The PDK used here is ASAP7 with modified .lib files: the timing, capacitance and power values were changed, while the .lef, .gds and wire RC files are unchanged. All results below are for the modified .lib, and differ from what the original PDK gives.

## src/rtl/psum_accum_pkg.sv

```systemverilog
// Shared CIM definitions for the partial-sum accumulator slice.
// Holds the default lane geometry, the activation width handed to the next
// layer, the fixed widths of the job configuration fields, and the FSM state
// enum used by psum_accum.
package psum_accum_pkg;

  localparam int CIM_LANES   = 8;
  localparam int CIM_PSUM_W  = 18;
  localparam int CIM_ACC_W   = 24;
  localparam int CIM_ACT_W   = 4;
  localparam int CIM_ACT_MAX = (1 << CIM_ACT_W) - 1;
  localparam int CIM_BIAS_W  = 8;
  localparam int CIM_CFG_W   = 4;

  typedef enum logic [1:0] {
    IDLE  = 2'd0,
    ACCUM = 2'd1,
    QUANT = 2'd2,
    DONE  = 2'd3
  } state_e;

endpackage

```

## src/rtl/psum_requant.sv

```systemverilog
// Per-lane requantizer: adds the signed 8b bias to the accumulator, applies a
// round-half-up arithmetic right shift and clamps into the unsigned
// activation range 0..CIM_ACT_MAX.
// Ports:
//   acc_i   - signed lane accumulator
//   bias_i  - signed 8b lane bias
//   shift_i - right-shift amount (0 means no rounding and no shift)
//   act_o   - unsigned clamped activation
module psum_requant
  import psum_accum_pkg::*;
#(
  parameter int ACC_W = CIM_ACC_W
) (
  input  logic signed [ACC_W-1:0]      acc_i,
  input  logic signed [CIM_BIAS_W-1:0] bias_i,
  input  logic        [CIM_CFG_W-1:0]  shift_i,
  output logic        [CIM_ACT_W-1:0]  act_o
);

  // Two guard bits so that neither the bias add nor the rounding constant can
  // wrap, even with an accumulator sitting at its extreme value.
  localparam int EXT_W = ACC_W + 2;

  logic signed [EXT_W-1:0] sum;
  logic signed [EXT_W-1:0] rounded;
  logic signed [EXT_W-1:0] shifted;

  // Bias, round half up by adding 2^(shift-1) before the arithmetic shift,
  // then clamp. A zero shift skips the rounding constant entirely.
  always_comb begin
    sum     = EXT_W'(acc_i) + EXT_W'(bias_i);
    rounded = sum;
    if (shift_i != '0) begin
      rounded = sum + (EXT_W'(1) << (shift_i - 4'd1));
    end
    shifted = rounded >>> shift_i;
    if (shifted < 0) begin
      act_o = '0;
    end else if (shifted > EXT_W'(CIM_ACT_MAX)) begin
      act_o = CIM_ACT_W'(CIM_ACT_MAX);
    end else begin
      act_o = shifted[CIM_ACT_W-1:0];
    end
  end

endmodule

```

## src/rtl/psum_accum.sv

```systemverilog
// Partial-sum accumulator: collects num_pass passes of packed signed PSUM
// lanes from the macro array, then requantizes every lane into a 4b unsigned
// activation for the next layer.
// Ports:
//   clk, rst_n  - clock, asynchronous active-low reset
//   start       - begin a job (ignored while busy)
//   num_pass    - passes per job, 0 means 16 (latched on start)
//   shift       - requant right shift (latched on start)
//   bias_in     - packed signed 8b per-lane bias (latched on start)
//   psum_valid  - psum_in carries one pass this cycle (used only in ACCUM)
//   psum_in     - packed signed PSUM lanes, lane 0 in the LSBs
//   busy        - FSM is not in IDLE
//   out_valid   - one-cycle pulse, act_out holds a fresh result
//   act_out     - packed unsigned activations, lane 0 in the LSBs
module psum_accum
  import psum_accum_pkg::*;
#(
  parameter int LANES  = CIM_LANES,
  parameter int PSUM_W = CIM_PSUM_W,
  parameter int ACC_W  = CIM_ACC_W
) (
  input  logic                         clk,
  input  logic                         rst_n,
  input  logic                         start,
  input  logic [CIM_CFG_W-1:0]         num_pass,
  input  logic [CIM_CFG_W-1:0]         shift,
  input  logic [LANES*CIM_BIAS_W-1:0]  bias_in,
  input  logic                         psum_valid,
  input  logic [LANES*PSUM_W-1:0]      psum_in,
  output logic                         busy,
  output logic                         out_valid,
  output logic [LANES*CIM_ACT_W-1:0]   act_out
);

  state_e                        state_q, state_d;
  logic [CIM_CFG_W-1:0]          num_pass_q, num_pass_d;
  logic [CIM_CFG_W-1:0]          shift_q, shift_d;
  logic [LANES*CIM_BIAS_W-1:0]   bias_q, bias_d;
  logic [CIM_CFG_W-1:0]          pass_cnt_q, pass_cnt_d;
  logic signed [ACC_W-1:0]       acc_q [LANES];
  logic signed [ACC_W-1:0]       acc_d [LANES];
  logic [LANES*CIM_ACT_W-1:0]    act_q, act_d;
  logic [LANES*CIM_ACT_W-1:0]    requant_act;

  // One requantizer per lane, working straight off the accumulators so the
  // result is ready to be captured during the single QUANT cycle.
  for (genvar g = 0; g < LANES; g++) begin : g_lane
    psum_requant #(
      .ACC_W(ACC_W)
    ) u_requant (
      .acc_i  (acc_q[g]),
      .bias_i (bias_q[g*CIM_BIAS_W +: CIM_BIAS_W]),
      .shift_i(shift_q),
      .act_o  (requant_act[g*CIM_ACT_W +: CIM_ACT_W])
    );
  end

  // Next-state and datapath update. The pass counter is 4 bits wide and the
  // last-pass compare is done modulo 16, so num_pass=0 naturally ends after
  // the sixteenth pass (counter 15 == 0-1). psum_valid and start only matter
  // in the states that own them; everywhere else they fall through untouched.
  always_comb begin
    state_d    = state_q;
    num_pass_d = num_pass_q;
    shift_d    = shift_q;
    bias_d     = bias_q;
    pass_cnt_d = pass_cnt_q;
    acc_d      = acc_q;
    act_d      = act_q;
    unique case (state_q)
      IDLE: begin
        if (start) begin
          num_pass_d = num_pass;
          shift_d    = shift;
          bias_d     = bias_in;
          pass_cnt_d = '0;
          for (int l = 0; l < LANES; l++) begin
            acc_d[l] = '0;
          end
          state_d = ACCUM;
        end
      end
      ACCUM: begin
        if (psum_valid) begin
          for (int l = 0; l < LANES; l++) begin
            acc_d[l] = acc_q[l] + ACC_W'($signed(psum_in[l*PSUM_W +: PSUM_W]));
          end
          pass_cnt_d = pass_cnt_q + 4'd1;
          if (pass_cnt_q == num_pass_q - 4'd1) begin
            state_d = QUANT;
          end
        end
      end
      QUANT: begin
        act_d   = requant_act;
        state_d = DONE;
      end
      DONE: begin
        state_d = IDLE;
      end
      default: begin
        state_d = IDLE;
      end
    endcase
  end

  // State and datapath registers; reset abandons any job in flight and clears
  // every piece of state, including the visible activations.
  always_ff @(posedge clk or negedge rst_n) begin
    if (!rst_n) begin
      state_q    <= IDLE;
      num_pass_q <= '0;
      shift_q    <= '0;
      bias_q     <= '0;
      pass_cnt_q <= '0;
      act_q      <= '0;
      for (int l = 0; l < LANES; l++) begin
        acc_q[l] <= '0;
      end
    end else begin
      state_q    <= state_d;
      num_pass_q <= num_pass_d;
      shift_q    <= shift_d;
      bias_q     <= bias_d;
      pass_cnt_q <= pass_cnt_d;
      act_q      <= act_d;
      for (int l = 0; l < LANES; l++) begin
        acc_q[l] <= acc_d[l];
      end
    end
  end

  assign busy      = (state_q != IDLE);
  assign out_valid = (state_q == DONE);
  assign act_out   = act_q;

endmodule

```

## config.mk

```make
export PLATFORM = asap7
export DESIGN_NAME = psum_accum
export DESIGN_NICKNAME = d
export VERILOG_FILES = /design/src/rtl/psum_accum_pkg.sv /design/src/rtl/psum_requant.sv /design/src/rtl/psum_accum.sv
export SDC_FILE = /design/constraint.sdc
export NUM_CORES = 2
export LEC_CHECK = 0
export BC_NLDM_LIB_FILES = /design/modified/asap7sc7p5t_AO_RVT_FF_nldm_211120.lib /design/modified/asap7sc7p5t_INVBUF_RVT_FF_nldm_220122.lib /design/modified/asap7sc7p5t_OA_RVT_FF_nldm_211120.lib /design/modified/asap7sc7p5t_SIMPLE_RVT_FF_nldm_211120.lib /design/modified/asap7sc7p5t_SEQ_RVT_FF_nldm_220123.lib
export BUFFER_PORTS_ARGS = -buffer_cell BUFx2_ASAP7_75t_R
export CORE_UTILIZATION = 55
export CORNER = BC
export CTS_CLUSTER_SIZE = 12
export DETAILED_ROUTE_END_ITERATION = 6
export PLACE_DENSITY = 0.74
export SETUP_SLACK_MARGIN = 50.0
export SLEW_MARGIN = 10
export SYNTH_ARGS = -nofsm -noshare
export SYNTH_HDL_FRONTEND = slang
export SYNTH_SLANG_ARGS = --single-unit
```

## constraint.sdc

```tcl
# times in ps, capacitances in fF
create_clock -name clk -period 740 [get_ports clk]
set_input_delay 111 -clock clk [delete_from_list [all_inputs] [get_ports clk]]
set_output_delay 111 -clock clk [all_outputs]
set_load 0.5 [all_outputs]
```

## asap7_excerpts/config.mk

```make
# Excerpt of asap7/config.mk
# The design's config.mk overrides what is set with ?=.
export DONT_USE_CELLS          = *x1p*_ASAP7* *xp*_ASAP7*
export DONT_USE_CELLS          += SDF* ICG*
export IO_PLACER_H             ?= M4
export IO_PLACER_V             ?= M5
export MIN_ROUTING_LAYER       ?= M2
export MIN_CLK_ROUTING_LAYER   ?= M4
export MAX_ROUTING_LAYER       ?= M7
```

## asap7_excerpts/tech.lef

```lef
# Excerpt of asap7/lef/asap7_tech_1x_201209.lef
LAYER M1
  TYPE ROUTING ;
  DIRECTION VERTICAL ;
  PITCH 0.036 ;
  WIDTH 0.018 ;
END M1
LAYER M2
  TYPE ROUTING ;
  DIRECTION HORIZONTAL ;
  WIDTH 0.018 ;
  PITCH 0.045 0.036 ;
END M2
LAYER M3
  TYPE ROUTING ;
  DIRECTION VERTICAL ;
  PITCH 0.036 ;
  WIDTH 0.018 ;
END M3
LAYER M4
  TYPE ROUTING ;
  DIRECTION HORIZONTAL ;
  PITCH 0.048 ;
  WIDTH 0.024 ;
END M4
LAYER M5
  TYPE ROUTING ;
  DIRECTION VERTICAL ;
  PITCH 0.048 ;
  WIDTH 0.024 ;
END M5
LAYER M6
  TYPE ROUTING ;
  DIRECTION HORIZONTAL ;
  PITCH 0.064 ;
  WIDTH 0.032 ;
END M6
LAYER M7
  TYPE ROUTING ;
  DIRECTION VERTICAL ;
  PITCH 0.064 ;
  WIDTH 0.032 ;
  TYPE ROUTING ;
  DIRECTION VERTICAL ;
END M7
# Excerpt of asap7/lef/asap7sc7p5t_28_R_1x_220121a.lef
SITE asap7sc7p5t
  CLASS CORE ;
  SIZE 0.054 BY 0.270 ;
END asap7sc7p5t
```

## asap7_excerpts/setRC.tcl

```tcl
# Excerpt of asap7/setRC.tcl
# kohm/um and fF/um, for estimates until the routed wires are extracted.
set_layer_rc -layer M2 -resistance 4.62311E-02 -capacitance 1.84542E-01
set_layer_rc -layer M3 -resistance 3.63251E-02 -capacitance 1.53955E-01
set_layer_rc -layer M4 -resistance 2.03083E-02 -capacitance 1.89434E-01
set_layer_rc -layer M5 -resistance 1.93005E-02 -capacitance 1.71593E-01
set_layer_rc -layer M6 -resistance 1.18619E-02 -capacitance 1.76146E-01
set_layer_rc -layer M7 -resistance 1.25311E-02 -capacitance 1.47030E-01
set_wire_rc -signal -resistance 3.23151E-02 -capacitance 1.73323E-01
set_wire_rc -clock -resistance 5.13971E-02 -capacitance 1.44549E-01
```

## asap7_excerpts/modified/cells.lib

```liberty
/* Modified .lib (not the original ASAP7 values) */
/* Excerpt of the modified library that the flow read. It holds, for a selection of cell families,
   the type with the most instances after synthesis. Some cells of the worst setup path after layout
   are included. Some of that path's arcs have their delay table, with only the index points near
   the path's slews and loads. Of an arc's conditions, only those that set its delay on the path are
   kept. The other tables are samples, cut to their first index points. Units and nominal
   conditions, the same in each file, are given once. Everything else is left out. */
/* /design/modified/asap7sc7p5t_AO_RVT_FF_nldm_211120.lib (modified) */
library (asap7sc7p5t_AO_RVT_FF_nldm_211120) {
  delay_model : table_lookup;
  capacitive_load_unit (1,ff);
  leakage_power_unit : "1pW";
  time_unit : "1ps";
  voltage_unit : "1V";
  input_threshold_pct_fall : 50;
  input_threshold_pct_rise : 50;
  nom_voltage : 0.77;
  output_threshold_pct_fall : 50;
  output_threshold_pct_rise : 50;
  slew_lower_threshold_pct_fall : 10;
  slew_lower_threshold_pct_rise : 10;
  slew_upper_threshold_pct_fall : 90;
  slew_upper_threshold_pct_rise : 90;
  lu_table_template (delay_template_7x7_x1) {
    variable_1 : input_net_transition;
    variable_2 : total_output_net_capacitance;
  }
  power_lut_template (power_template_7x7_x1) {
    variable_1 : input_transition_time;
    variable_2 : total_output_net_capacitance;
  }
  cell (AO21x1_ASAP7_75t_R) {
    area : 0.08748;
    leakage_power () {
      value : 54.9501;
    }
    pin (Y) {
      direction : output;
      function : "(A1 * A2) + (B)";
      max_capacitance : 46.08;
      internal_power () {
        related_pin : "B";
        when : "(!A1 * !A2)";
        rise_power (power_template_7x7_x1) {
          index_1 ("5, 10, 20");
          index_2 ("0.72, 1.44");
          values ( \
            "0.0822116, 0.0860792", \
            "0.0782641, 0.0814466", \
            "0.0759528, 0.0788377" \
          );
        }
      }
    }
    pin (A1) {
      direction : input;
      capacitance : 0.471206;
      rise_capacitance : 0.471206;
      fall_capacitance : 0.464814;
    }
    pin (A2) {
      direction : input;
      capacitance : 0.481971;
      rise_capacitance : 0.481971;
      fall_capacitance : 0.481841;
    }
    pin (B) {
      direction : input;
      capacitance : 0.482192;
      rise_capacitance : 0.476382;
      fall_capacitance : 0.482192;
    }
  }
  cell (AOI22x1_ASAP7_75t_R) {
    area : 0.1458;
    pin (Y) {
      direction : output;
      function : "(!A1 * !B1) + (!A1 * !B2) + (!A2 * !B1) + (!A2 * !B2)";
      max_capacitance : 46.08;
      timing () {
        related_pin : "B1";
        timing_sense : negative_unate;
        timing_type : combinational;
        when : "(!A1 * !A2 * B2)";
        cell_fall (delay_template_7x7_x1) {
          index_1 ("10, 20, 40");
          index_2 ("2.88, 5.76, 11.52");
          values ( \
            "11.2618, 16.4363, 26.6449", \
            "12.9421, 18.23, 28.5067", \
            "15.6052, 21.4524, 32.119" \
          );
        }
      }
    }
    pin (A1) {
      direction : input;
      capacitance : 0.911172;
      rise_capacitance : 0.911172;
      fall_capacitance : 0.898259;
    }
    pin (A2) {
      direction : input;
      capacitance : 1.01457;
      rise_capacitance : 1.01457;
      fall_capacitance : 1.01424;
    }
    pin (B1) {
      direction : input;
      capacitance : 0.838424;
      rise_capacitance : 0.83787;
      fall_capacitance : 0.838424;
    }
    pin (B2) {
      direction : input;
      capacitance : 0.948906;
      rise_capacitance : 0.937802;
      fall_capacitance : 0.948906;
    }
  }
}
/* /design/modified/asap7sc7p5t_INVBUF_RVT_FF_nldm_220122.lib (modified) */
library (asap7sc7p5t_INVBUF_RVT_FF_nldm_211120) {
  lu_table_template (delay_template_7x7_x1) {
    variable_1 : input_net_transition;
    variable_2 : total_output_net_capacitance;
  }
  cell (BUFx2_ASAP7_75t_R) {
    area : 0.0729;
    leakage_power () {
      value : 51.3174;
    }
    pin (Y) {
      direction : output;
      function : "A";
      max_capacitance : 92.16;
    }
    pin (A) {
      direction : input;
      capacitance : 0.444322;
      rise_capacitance : 0.444322;
      fall_capacitance : 0.444064;
    }
  }
  cell (BUFx6f_ASAP7_75t_R) {
    area : 0.1458;
    pin (Y) {
      direction : output;
      function : "A";
      max_capacitance : 184.32;
      timing () {
        related_pin : "A";
        timing_sense : positive_unate;
        timing_type : combinational;
        cell_fall (delay_template_7x7_x1) {
          index_1 ("40, 80");
          index_2 ("46.08, 92.16, 184.32");
          values ( \
            "38.4904, 56.1716, 91.3903", \
            "45.0522, 62.7799, 97.9758" \
          );
        }
      }
    }
    pin (A) {
      direction : input;
      capacitance : 1.02653;
      rise_capacitance : 1.02653;
      fall_capacitance : 1.02381;
    }
  }
  cell (INVx1_ASAP7_75t_R) {
    area : 0.04374;
    leakage_power () {
      value : 25.1145;
    }
    pin (Y) {
      direction : output;
      function : "!A";
      max_capacitance : 46.08;
      timing () {
        related_pin : "A";
        timing_sense : negative_unate;
        timing_type : combinational;
        cell_fall (delay_template_7x7_x1) {
          index_1 ("20, 40, 80");
          index_2 ("0.72, 1.44");
          values ( \
            "7.88788, 10.7698", \
            "9.91208, 13.7977", \
            "12.3025, 17.5165" \
          );
        }
      }
    }
    pin (A) {
      direction : input;
      capacitance : 0.50595;
      rise_capacitance : 0.505922;
      fall_capacitance : 0.50595;
    }
  }
}
/* /design/modified/asap7sc7p5t_OA_RVT_FF_nldm_211120.lib (modified) */
library (asap7sc7p5t_OA_RVT_FF_nldm_211120) {
  lu_table_template (delay_template_7x7_x1) {
    variable_1 : input_net_transition;
    variable_2 : total_output_net_capacitance;
  }
  cell (OAI21x1_ASAP7_75t_R) {
    area : 0.11664;
    leakage_power () {
      value : 54.9448;
    }
    pin (Y) {
      direction : output;
      function : "(!A1 * !A2) + (!B)";
      max_capacitance : 46.08;
    }
    pin (A1) {
      direction : input;
      capacitance : 1.30117;
      rise_capacitance : 1.30117;
      fall_capacitance : 1.28617;
    }
    pin (A2) {
      direction : input;
      capacitance : 1.13287;
      rise_capacitance : 1.13149;
      fall_capacitance : 1.13287;
    }
    pin (B) {
      direction : input;
      capacitance : 1.44783;
      rise_capacitance : 1.44718;
      fall_capacitance : 1.44783;
    }
  }
  cell (OAI22x1_ASAP7_75t_R) {
    area : 0.1458;
    pin (Y) {
      direction : output;
      function : "(!A1 * !A2) + (!B1 * !B2)";
      max_capacitance : 46.08;
      timing () {
        related_pin : "B1";
        timing_sense : negative_unate;
        timing_type : combinational;
        when : "(A1 * A2 * !B2)";
        cell_rise (delay_template_7x7_x1) {
          index_1 ("10, 20");
          index_2 ("0.72, 1.44, 2.88");
          values ( \
            "8.61336, 10.1919, 13.3229", \
            "10.3185, 12.0669, 15.2722" \
          );
        }
      }
    }
    pin (A1) {
      direction : input;
      capacitance : 1.25752;
      rise_capacitance : 1.24035;
      fall_capacitance : 1.25752;
    }
    pin (A2) {
      direction : input;
      capacitance : 1.40195;
      rise_capacitance : 1.40195;
      fall_capacitance : 1.40094;
    }
    pin (B1) {
      direction : input;
      capacitance : 1.15961;
      rise_capacitance : 1.15816;
      fall_capacitance : 1.15961;
    }
    pin (B2) {
      direction : input;
      capacitance : 1.31172;
      rise_capacitance : 1.31172;
      fall_capacitance : 1.29445;
    }
  }
}
/* /design/modified/asap7sc7p5t_SIMPLE_RVT_FF_nldm_211120.lib (modified) */
library (asap7sc7p5t_SIMPLE_RVT_FF_nldm_250407) {
  lu_table_template (delay_template_7x7) {
    variable_1 : input_net_transition;
    variable_2 : total_output_net_capacitance;
  }
  power_lut_template (power_template_7x7) {
    variable_1 : input_transition_time;
    variable_2 : total_output_net_capacitance;
  }
  cell (AND3x1_ASAP7_75t_R) {
    area : 0.08748;
    cell_leakage_power : 24.5033;
    leakage_power () {
      value : 24.5033;
    }
    pin (Y) {
      direction : output;
      function : "(A * B * C)";
      max_capacitance : 46.08;
    }
    pin (A) {
      direction : input;
      capacitance : 0.542257;
      rise_capacitance : 0.54151;
      fall_capacitance : 0.542257;
    }
    pin (B) {
      direction : input;
      capacitance : 0.508331;
      rise_capacitance : 0.508331;
      fall_capacitance : 0.499059;
    }
    pin (C) {
      direction : input;
      capacitance : 0.535696;
      rise_capacitance : 0.535696;
      fall_capacitance : 0.525787;
    }
  }
  cell (AND5x1_ASAP7_75t_R) {
    area : 0.11664;
    pin (Y) {
      direction : output;
      function : "(A * B * C * D * E)";
      max_capacitance : 368.64;
      timing () {
        related_pin : "A";
        timing_sense : positive_unate;
        timing_type : combinational;
        cell_fall (delay_template_7x7) {
          index_1 ("10, 20, 40");
          index_2 ("5.76, 11.52");
          values ( \
            "28.6349, 42.8095", \
            "31.9143, 46.0873", \
            "36.7858, 50.9807" \
          );
        }
      }
    }
    pin (A) {
      direction : input;
      capacitance : 0.469598;
      rise_capacitance : 0.468049;
      fall_capacitance : 0.469598;
    }
    pin (B) {
      direction : input;
      capacitance : 0.432462;
      rise_capacitance : 0.432462;
      fall_capacitance : 0.424054;
    }
    pin (C) {
      direction : input;
      capacitance : 0.43129;
      rise_capacitance : 0.43129;
      fall_capacitance : 0.422131;
    }
    pin (D) {
      direction : input;
      capacitance : 0.431022;
      rise_capacitance : 0.431022;
      fall_capacitance : 0.421362;
    }
    pin (E) {
      direction : input;
      capacitance : 0.465136;
      rise_capacitance : 0.465136;
      fall_capacitance : 0.454755;
    }
  }
  cell (MAJx2_ASAP7_75t_R) {
    area : 0.13122;
    cell_leakage_power : 62.22;
    leakage_power () {
      value : 62.22;
    }
    pin (Y) {
      direction : output;
      function : "(A * B) + (A * C) + (B * C)";
      max_capacitance : 92.16;
      timing () {
        related_pin : "A";
        timing_sense : positive_unate;
        timing_type : combinational;
        when : "(B * !C)";
        cell_fall (delay_template_7x7) {
          index_1 ("10, 20, 40");
          index_2 ("1.44, 2.88, 5.76");
          values ( \
            "21.6332, 24.353, 28.8507", \
            "24.9004, 27.6038, 32.1061", \
            "30.411, 33.2065, 37.7652" \
          );
        }
      }
    }
    pin (A) {
      direction : input;
      capacitance : 0.534672;
      rise_capacitance : 0.534672;
      fall_capacitance : 0.534424;
    }
    pin (B) {
      direction : input;
      capacitance : 1.01307;
      rise_capacitance : 1.00412;
      fall_capacitance : 1.01307;
    }
    pin (C) {
      direction : input;
      capacitance : 0.872419;
      rise_capacitance : 0.870353;
      fall_capacitance : 0.872419;
    }
  }
  cell (NAND2x1_ASAP7_75t_R) {
    area : 0.08748;
    cell_leakage_power : 32.13;
    leakage_power () {
      value : 32.13;
    }
    pin (Y) {
      direction : output;
      function : "(!A) + (!B)";
      max_capacitance : 46.08;
      timing () {
        related_pin : "A";
        timing_sense : negative_unate;
        timing_type : combinational;
        cell_rise (delay_template_7x7) {
          index_1 ("5, 10, 20");
          index_2 ("0.72, 1.44, 2.88");
          values ( \
            "7.21209, 9.0742, 12.6938", \
            "8.7364, 10.6096, 14.2539", \
            "11.4337, 13.6625, 17.4505" \
          );
        }
      }
    }
    pin (A) {
      direction : input;
      capacitance : 0.917133;
      rise_capacitance : 0.917133;
      fall_capacitance : 0.888513;
    }
    pin (B) {
      direction : input;
      capacitance : 0.918467;
      rise_capacitance : 0.917099;
      fall_capacitance : 0.918467;
    }
  }
  cell (NOR2x1_ASAP7_75t_R) {
    area : 0.08748;
    cell_leakage_power : 27.9825;
    leakage_power () {
      value : 27.9825;
    }
    pin (Y) {
      direction : output;
      function : "(!A * !B)";
      max_capacitance : 46.08;
      timing () {
        related_pin : "A";
        timing_sense : negative_unate;
        timing_type : combinational;
        cell_rise (delay_template_7x7) {
          index_1 ("5, 10");
          index_2 ("0.72, 1.44, 2.88");
          values ( \
            "5.35426, 6.84497, 9.76061", \
            "6.316, 7.85429, 10.7845" \
          );
        }
      }
    }
    pin (A) {
      direction : input;
      capacitance : 1.05676;
      rise_capacitance : 1.02117;
      fall_capacitance : 1.05676;
    }
    pin (B) {
      direction : input;
      capacitance : 1.07106;
      rise_capacitance : 1.07106;
      fall_capacitance : 1.06916;
    }
  }
  cell (OR2x2_ASAP7_75t_R) {
    area : 0.08748;
    pin (Y) {
      direction : output;
      function : "(A) + (B)";
      max_capacitance : 92.16;
      timing () {
        related_pin : "A";
        timing_sense : positive_unate;
        timing_type : combinational;
        cell_rise (delay_template_7x7) {
          index_1 ("20, 40");
          index_2 ("1.44, 2.88");
          values ( \
            "24.9852, 28.1096", \
            "30.6542, 33.8404" \
          );
        }
      }
    }
    pin (A) {
      direction : input;
      capacitance : 0.545413;
      rise_capacitance : 0.533435;
      fall_capacitance : 0.545413;
    }
    pin (B) {
      direction : input;
      capacitance : 0.54344;
      rise_capacitance : 0.54344;
      fall_capacitance : 0.542897;
    }
  }
  cell (OR3x1_ASAP7_75t_R) {
    area : 0.08748;
    cell_leakage_power : 38.5876;
    leakage_power () {
      value : 38.5876;
    }
    pin (Y) {
      direction : output;
      function : "(A) + (B) + (C)";
      max_capacitance : 46.08;
    }
    pin (A) {
      direction : input;
      capacitance : 0.62101;
      rise_capacitance : 0.62101;
      fall_capacitance : 0.619844;
    }
    pin (B) {
      direction : input;
      capacitance : 0.582528;
      rise_capacitance : 0.571387;
      fall_capacitance : 0.582528;
    }
    pin (C) {
      direction : input;
      capacitance : 0.613955;
      rise_capacitance : 0.601505;
      fall_capacitance : 0.613955;
    }
  }
  cell (TIEHIx1_ASAP7_75t_R) {
    area : 0.04374;
    cell_leakage_power : 0.596744;
    leakage_power () {
      value : 0.596744;
    }
    pin (H) {
      direction : output;
      function : "1";
    }
  }
  cell (XNOR2x2_ASAP7_75t_R) {
    area : 0.16038;
    cell_leakage_power : 63.2897;
    leakage_power () {
      value : 63.2897;
    }
    pin (Y) {
      direction : output;
      function : "(A * B) + (!A * !B)";
      max_capacitance : 92.16;
      internal_power () {
        related_pin : "B";
        rise_power (power_template_7x7) {
          index_1 ("5, 10, 20");
          index_2 ("1.44, 2.88, 5.76");
          values ( \
            "0.794381, 0.806918, 0.817557", \
            "0.786792, 0.798579, 0.809869", \
            "0.782192, 0.794214, 0.805609" \
          );
        }
      }
    }
    pin (A) {
      direction : input;
      capacitance : 0.995661;
      rise_capacitance : 0.989764;
      fall_capacitance : 0.995661;
    }
    pin (B) {
      direction : input;
      capacitance : 0.933193;
      rise_capacitance : 0.933193;
      fall_capacitance : 0.84476;
    }
  }
  cell (XOR2x2_ASAP7_75t_R) {
    area : 0.16038;
    pin (Y) {
      direction : output;
      function : "(A * !B) + (!A * B)";
      max_capacitance : 92.16;
      timing () {
        related_pin : "A";
        timing_sense : non_unate;
        timing_type : combinational;
        cell_rise (delay_template_7x7) {
          index_1 ("20, 40");
          index_2 ("1.44, 2.88");
          values ( \
            "29.7591, 32.6029", \
            "33.8997, 36.7211" \
          );
        }
      }
    }
    pin (A) {
      direction : input;
      capacitance : 0.91616;
      rise_capacitance : 0.845221;
      fall_capacitance : 0.91616;
    }
    pin (B) {
      direction : input;
      capacitance : 0.995201;
      rise_capacitance : 0.995201;
      fall_capacitance : 0.989184;
    }
  }
}
/* /design/modified/asap7sc7p5t_SEQ_RVT_FF_nldm_220123.lib (modified) */
library (asap7sc7p5t_SEQ_RVT_FF_nldm_220123) {
  lu_table_template (delay_template_7x7) {
    variable_1 : input_net_transition;
    variable_2 : total_output_net_capacitance;
  }
  power_lut_template (passive_power_template_7x1) {
    variable_1 : input_transition_time;
  }
  cell (DFFASRHQNx1_ASAP7_75t_R) {
    area : 0.37908;
    leakage_power () {
      value : 76.2684;
    }
    pin (QN) {
      direction : output;
      function : "IQN";
      max_capacitance : 46.08;
      timing () {
        related_pin : "CLK";
        timing_sense : non_unate;
        timing_type : rising_edge;
        cell_fall (delay_template_7x7) {
          index_1 ("5, 10, 20");
          index_2 ("5.76, 11.52");
          values ( \
            "68.7957, 87.7494", \
            "70.6684, 89.6213", \
            "74.0906, 93.0403" \
          );
        }
      }
    }
    pin (CLK) {
      direction : input;
      capacitance : 0.372332;
      rise_capacitance : 0.372332;
      fall_capacitance : 0.372189;
      internal_power () {
        when : "(!D * !RESETN * !SETN * !QN)";
        rise_power (passive_power_template_7x1) {
          index_1 ("5, 10, 20");
          values ( \
            "0.19401, 0.191203, 0.188484" \
          );
        }
      }
    }
    pin (D) {
      direction : input;
      capacitance : 0.461337;
      rise_capacitance : 0.461337;
      fall_capacitance : 0.459178;
    }
    pin (RESETN) {
      direction : input;
      capacitance : 0.594153;
      rise_capacitance : 0.594153;
      fall_capacitance : 0.592224;
    }
    pin (SETN) {
      direction : input;
      capacitance : 0.8617;
      rise_capacitance : 0.859961;
      fall_capacitance : 0.8617;
    }
    ff (IQN,IQNN) {
      clear : "!SETN";
      clocked_on : "CLK";
      next_state : "!D";
      preset : "!RESETN";
    }
  }
}
```

(results with the modified .lib)
Cells and area after synthesis, for the excerpt's cell types
Cells by type: AO21x1 (count 633, total area 55.375 µm²); BUFx2 (count 563, total area 41.043 µm²); INVx1 (count 460, total area 20.120 µm²); XNOR2x2 (count 457, total area 73.294 µm²); AND3x1 (count 413, total area 36.129 µm²); NAND2x1 (count 407, total area 35.604 µm²); OAI21x1 (count 308, total area 35.925 µm²); OR3x1 (count 305, total area 26.681 µm²); DFFASRHQNx1 (count 302, total area 114.482 µm²); NOR2x1 (count 273, total area 23.882 µm²); OR2x2 (count 178, total area 15.571 µm²); MAJx2 (count 138, total area 18.108 µm²); XOR2x2 (count 132, total area 21.170 µm²); AND5x1 (count 44, total area 5.132 µm²); OAI22x1 (count 38, total area 5.540 µm²); AOI22x1 (count 35, total area 5.103 µm²); BUFx6f (count 9, total area 1.312 µm²); TIEHIx1 (count 1, total area 0.044 µm²); types not in the excerpt (31) (count 2181, total area 279.994 µm²); total (count 6877, total area 814.512 µm²).

Cell delays on the worst setup path of the routed design
With extracted wires. A load is pins plus wire; the timer also models wire resistance, so a delay can differ from the table's value at that load.

Path kind: reg-to-reg. Clock arrival at the launching flip-flop: 72.7 ps.

Arcs: DFFASRHQNx1 (arc CLK->QN, transitions rise->fall, input wire delay 0.0 ps, slew at the input 10.4 ps, fanout 7, load capacitance 6.28 fF, arc delay 72.4 ps); BUFx6f (arc A->Y, transitions fall->fall, input wire delay 0.4 ps, slew at the input 53.9 ps, fanout 62, load capacitance 49.45 fF, arc delay 33.8 ps); OR3x1 (arc A->Y, transitions fall->fall, input wire delay 12.4 ps, slew at the input 63.2 ps, fanout 6, load capacitance 4.64 fF, arc delay 55.5 ps); BUFx3 (arc A->Y, transitions fall->fall, input wire delay 0.4 ps, slew at the input 39.7 ps, fanout 10, load capacitance 11.46 fF, arc delay 28.4 ps); MAJx2 (arc C->Y, transitions fall->fall, input wire delay 1.3 ps, slew at the input 24.5 ps, fanout 1, load capacitance 1.43 fF, arc delay 25.8 ps); FAx1 (arc CI->CON, transitions fall->rise, input wire delay 0.1 ps, slew at the input 12.3 ps, fanout 2, load capacitance 1.49 fF, arc delay 21.1 ps); INVx1 (arc A->Y, transitions rise->fall, input wire delay 0.1 ps, slew at the input 39.1 ps, fanout 1, load capacitance 1.43 fF, arc delay 13.6 ps); FAx1 (arc CI->CON, transitions fall->rise, input wire delay 0.1 ps, slew at the input 16.9 ps, fanout 2, load capacitance 1.76 fF, arc delay 24.2 ps); INVx1 (arc A->Y, transitions rise->fall, input wire delay 0.1 ps, slew at the input 39.6 ps, fanout 1, load capacitance 0.55 fF, arc delay 9.0 ps); MAJx2 (arc A->Y, transitions fall->fall, input wire delay 0.0 ps, slew at the input 11.2 ps, fanout 1, load capacitance 1.29 fF, arc delay 21.7 ps); MAJx2 (arc C->Y, transitions fall->fall, input wire delay 0.2 ps, slew at the input 9.0 ps, fanout 2, load capacitance 2.50 fF, arc delay 23.9 ps); OAI22x1 (arc B1->Y, transitions fall->rise, input wire delay 0.2 ps, slew at the input 13.2 ps, fanout 3, load capacitance 2.74 fF, arc delay 13.6 ps); AND4x1 (arc C->Y, transitions rise->rise, input wire delay 0.3 ps, slew at the input 21.2 ps, fanout 5, load capacitance 5.19 fF, arc delay 40.0 ps); OR2x2 (arc A->Y, transitions rise->rise, input wire delay 0.6 ps, slew at the input 39.9 ps, fanout 2, load capacitance 1.40 fF, arc delay 30.5 ps); AOI22x1 (arc B1->Y, transitions rise->fall, input wire delay 0.1 ps, slew at the input 11.4 ps, fanout 4, load capacitance 3.94 fF, arc delay 13.3 ps); OR3x1 (arc B->Y, transitions fall->fall, input wire delay 0.3 ps, slew at the input 23.3 ps, fanout 4, load capacitance 3.56 fF, arc delay 41.8 ps); XOR2x2 (arc A->Y, transitions fall->rise, input wire delay 0.6 ps, slew at the input 31.0 ps, fanout 2, load capacitance 1.22 fF, arc delay 31.6 ps); AOI221x1 (arc A2->Y, transitions rise->fall, input wire delay 0.1 ps, slew at the input 9.1 ps, fanout 3, load capacitance 2.16 fF, arc delay 17.0 ps); OR2x2 (arc B->Y, transitions fall->fall, input wire delay 0.2 ps, slew at the input 33.6 ps, fanout 1, load capacitance 0.63 fF, arc delay 29.9 ps); AND5x1 (arc A->Y, transitions fall->fall, input wire delay 0.1 ps, slew at the input 11.3 ps, fanout 4, load capacitance 4.37 fF, arc delay 25.2 ps); AOI22x1 (arc B1->Y, transitions fall->rise, input wire delay 0.7 ps, slew at the input 27.4 ps, fanout 1, load capacitance 0.52 fF, arc delay 11.7 ps).

Arrival time: 675.0 ps. Data required time: 792.2 ps. Slack: 117.2 ps.

(results with the modified .lib)
==> impl_metrics.csv <==
group,metric,value,unit
placement,dpl.hpwl,15950,um
outcome,status,"finished, final reports clean",
route,vias,67527,
floorplan,die_h,40.48,um
sta,slew_headroom,16.89,%
global_route,grt_use_total,14.76,%
floorplan,core.rowCount,142,
clock_tree,hold_buffers,0,
clock_tree,clock_path_buffers,3,
route,wl_per_cell,2.893,um
route,m3WireLength,10380,um
logic_synthesis,avgSynthCellArea,0.1184,sq um
critical_path,crit_chain,"BUFx6f > OR3x1 > BUFx3 > MAJx2 > FAx1 > INVx1 > FAx1 > INVx1 > MAJx2 > MAJx2 > OAI22x1 > AND4x1 > OR2x2 > AOI22x1 > OR3x1 > XOR2x2 > AOI221x1 > OR2x2 > AND5x1 > AOI22x1",
sta,fin_crit_sh,84.16,%
clock_tree,clkSinkCount,302,
critical_path,arrival,675,ps
logic_synthesis,syn_area,814.5,sq um
sta,rsz0062_at_grt,"no",
route,drtAntennaViolNets,0,
logic_synthesis,ys_types,49,
sta,hold_viol_final,0,
floorplan,initial_core_util,55.26,%
critical_path,endpoint_kind,"register",
sta,tightest_slew,266.0,ps
logic_synthesis,synth_top_cell_area_share,14.06,%
critical_path,cpMostUsedCell,"MAJx2",
floorplan,dieArea,0.001639,sq mm
sta,fmax,1.606,GHz
logic_synthesis,synthFlopType,"DFFASRHQNx1",
final_layout,fin_cells,7329,
route,wl,21210,um
global_route,first_global_vias,58865,
sta,finalCriticalPeriod,622.8,ps
final_layout,nets,7239,
logic_synthesis,yosysWarnings,1,
clock_tree,numCtsBuffers,29,
clock_tree,cts_setup_buffers,0,
placement,io_buffers,253,
logic_synthesis,yosys-top-cells-area,"DFFASRHQNx1 (14%), XNOR2x2 (9.0%), AO21x1 (6.8%), BUFx2 (5.0%), AND3x1 (4.4%)",
critical_path,slowest_stage,"DFFASRHQNx1",
logic_synthesis,synth_cells,6877,
final_layout,drive_gt1_share,35.18,%
route,first_pass_iters,5,
clock_tree,root_buffer,"BUFx8",
clock_tree,clk_latency,78,ps
final_layout,area_delta_synth_final,2.143,%
placement,placed_area,821.9,sq um
critical_path,cp.required,792,ps
global_route,overflow,0,
critical_path,crit_family,"simple AND/OR/NAND/NOR gates",
sta,final.setup.tns,0,ps
route,drtIter0Drc,1687,
sta,finClkSkew,9.774,ps
sta,setup_viol,0,
global_route,grt_max_degree,118,
floorplan,core_area,0.001474,sq mm
route,drt-m2-wl,7232,um
sta,slew_violations,0,
logic_synthesis,seq_area_frac_synth,14.06,%
placement,dp.cells,7294,
job,maxCapViolations,0,
logic_synthesis,yosysMostFrequentCell,"AO21x1",
critical_path,worstPathBufferInverterCount,4,
clock_tree,clkTransAtPathRegs,10,ps
final_layout,antenna_cells,0,
logic_synthesis,ys_ff_latch,302,
clock_tree,cts_max_level,1,
floorplan,die_x,40.48,um
placement,gp_congestion,0.6393,
logic_synthesis,synth_common_cells,"AO21x1 (633), BUFx2 (563), INVx1 (460)",
clock_tree,cts_tree,"done",
logic_synthesis,synthArstFlopShare,100.0,%
clock_tree,post_cts_resized,0,
final_layout,fin_area,832.0,sq um
route,drc,0,
floorplan,ios,254,
final_layout,fillerInstances,8020,
global_route,grt_pass1_wl,31790,um
critical_path,critical-path-max-stage-delay,72,ps
hold_path,hold_path.class,"input port to async pin",
route,viasPerCell,9.214,
critical_path,crit_type,"register to register",
critical_path,worstSetupStartpointType,"register",
critical_path,worstPathMaxFanout,62,
route,dr_wl_m4,2845,um
logic_synthesis,yosysTopAreaCell,"DFFASRHQNx1",
## layout by cell type (no fill, tap or decap), types with 75 or more instances in the layout
master	Yosys	final
OR3x1	305	305
XOR2x2	132	132
OR4x1	164	164
OA21x2	285	285
INVx1	460	457
AND4x1	134	134
XNOR2x2	457	457
AO21x1	633	633
OR2x2	178	177
NAND2x1	407	406
AO221x1	131	131
BUFx3	4	79
DFFASRHQNx1	302	302
TIEHIx1	1	302
OAI21x1	308	308
MAJx2	138	138
OA211x2	211	211
AND2x2	395	395
NOR2x1	273	273
AOI211x1	75	75
AOI21x1	131	131
BUFx2	563	253
AND3x1	413	411
## path summary, 6_finish.rpt
| kind | from | endpoint | slack (ps) | cells after the start |
|---|---|---|---|---|
| worst max-delay path | shift_q[1] | act_out[30] | 117 | 20 |
| worst min-delay path | rst_n | acc_q[87] | 32 | 1 |
| worst max register to register | shift_q[1] | act_out[30] | 117 | 20 |
| worst min register to register | acc_q[25] | acc_q[25] | 53 | 1 |
| max in group asynchronous | rst_n | acc_q[3] | 548 | 3 |
| min in group clk | bias_in[56] | bias_q[56] | 41 | 2 |
## kinds of logic after synthesis
group / count (synthesis) / share of synthesized area (%)
flops: 302 / 14.06
compound gates: 2265 / 34.45
buf+inv: 1041 / 7.781
simple gates: 2491 / 28.64
fa+ha+maj: 186 / 3.426
other cells: 1 / 0.005370
xor+xnor: 591 / 11.64
## registers in the layout, indices dropped and copies added, names as in the netlist
signal / flops
acc_q: 192
act_out: 32
bias_q: 64
num_pass_q: 4
pass_cnt_q: 4
shift_q: 4
state_q: 2
## area by class of cell
| class | count | area (sq um) | area share (%) |
|---|---|---|---|
| tap | 356 | 10.38 | 1.248 |
| tie | 302 | 13.21 | 1.588 |
| clock buffer | 32 | 9.287 | 1.116 |
| clock inverter | 1 | 0.08748 | 0.01051 |
| multi-input combinational | 5533 | 637.0 | 76.56 |
| inverter | 460 | 20.18 | 2.425 |
| timing repair buffer | 343 | 27.35 | 3.288 |
| sequential | 302 | 114.5 | 13.76 |
## routing by layer
| layer | up-vias | part of all wire (%) | global-route usage [%] |
|---|---|---|---|
| M1 | 24752 | - | - |
| M2 | 37459 | 34 | 34.22 |
| M3 | 4858 | 49 | 30.32 |
| M4 | 442 | 13 | 3.885 |
| M5 | 12 | 3.4 | 3.278 |
| M6 | 4 | 0.033 | 0.003746 |
| M7 | - | 0.047 | 0.04024 |
## metrics by stage
stage	utilization, %	worst slack [ps]	hold slack [ps]
finish	56.44	117.2	31.85
global route	56.44	101.1	28.03
CTS	56.40	125.2	29.56
detailed placement	55.76	134.5	52.46
global placement	55.76	137.7	52.16
floorplan	-	171.2	45.99
Power is left out: the tool's default activity adds up to more than one toggle a clock period on the data nets, which glitch-free logic cannot reach.
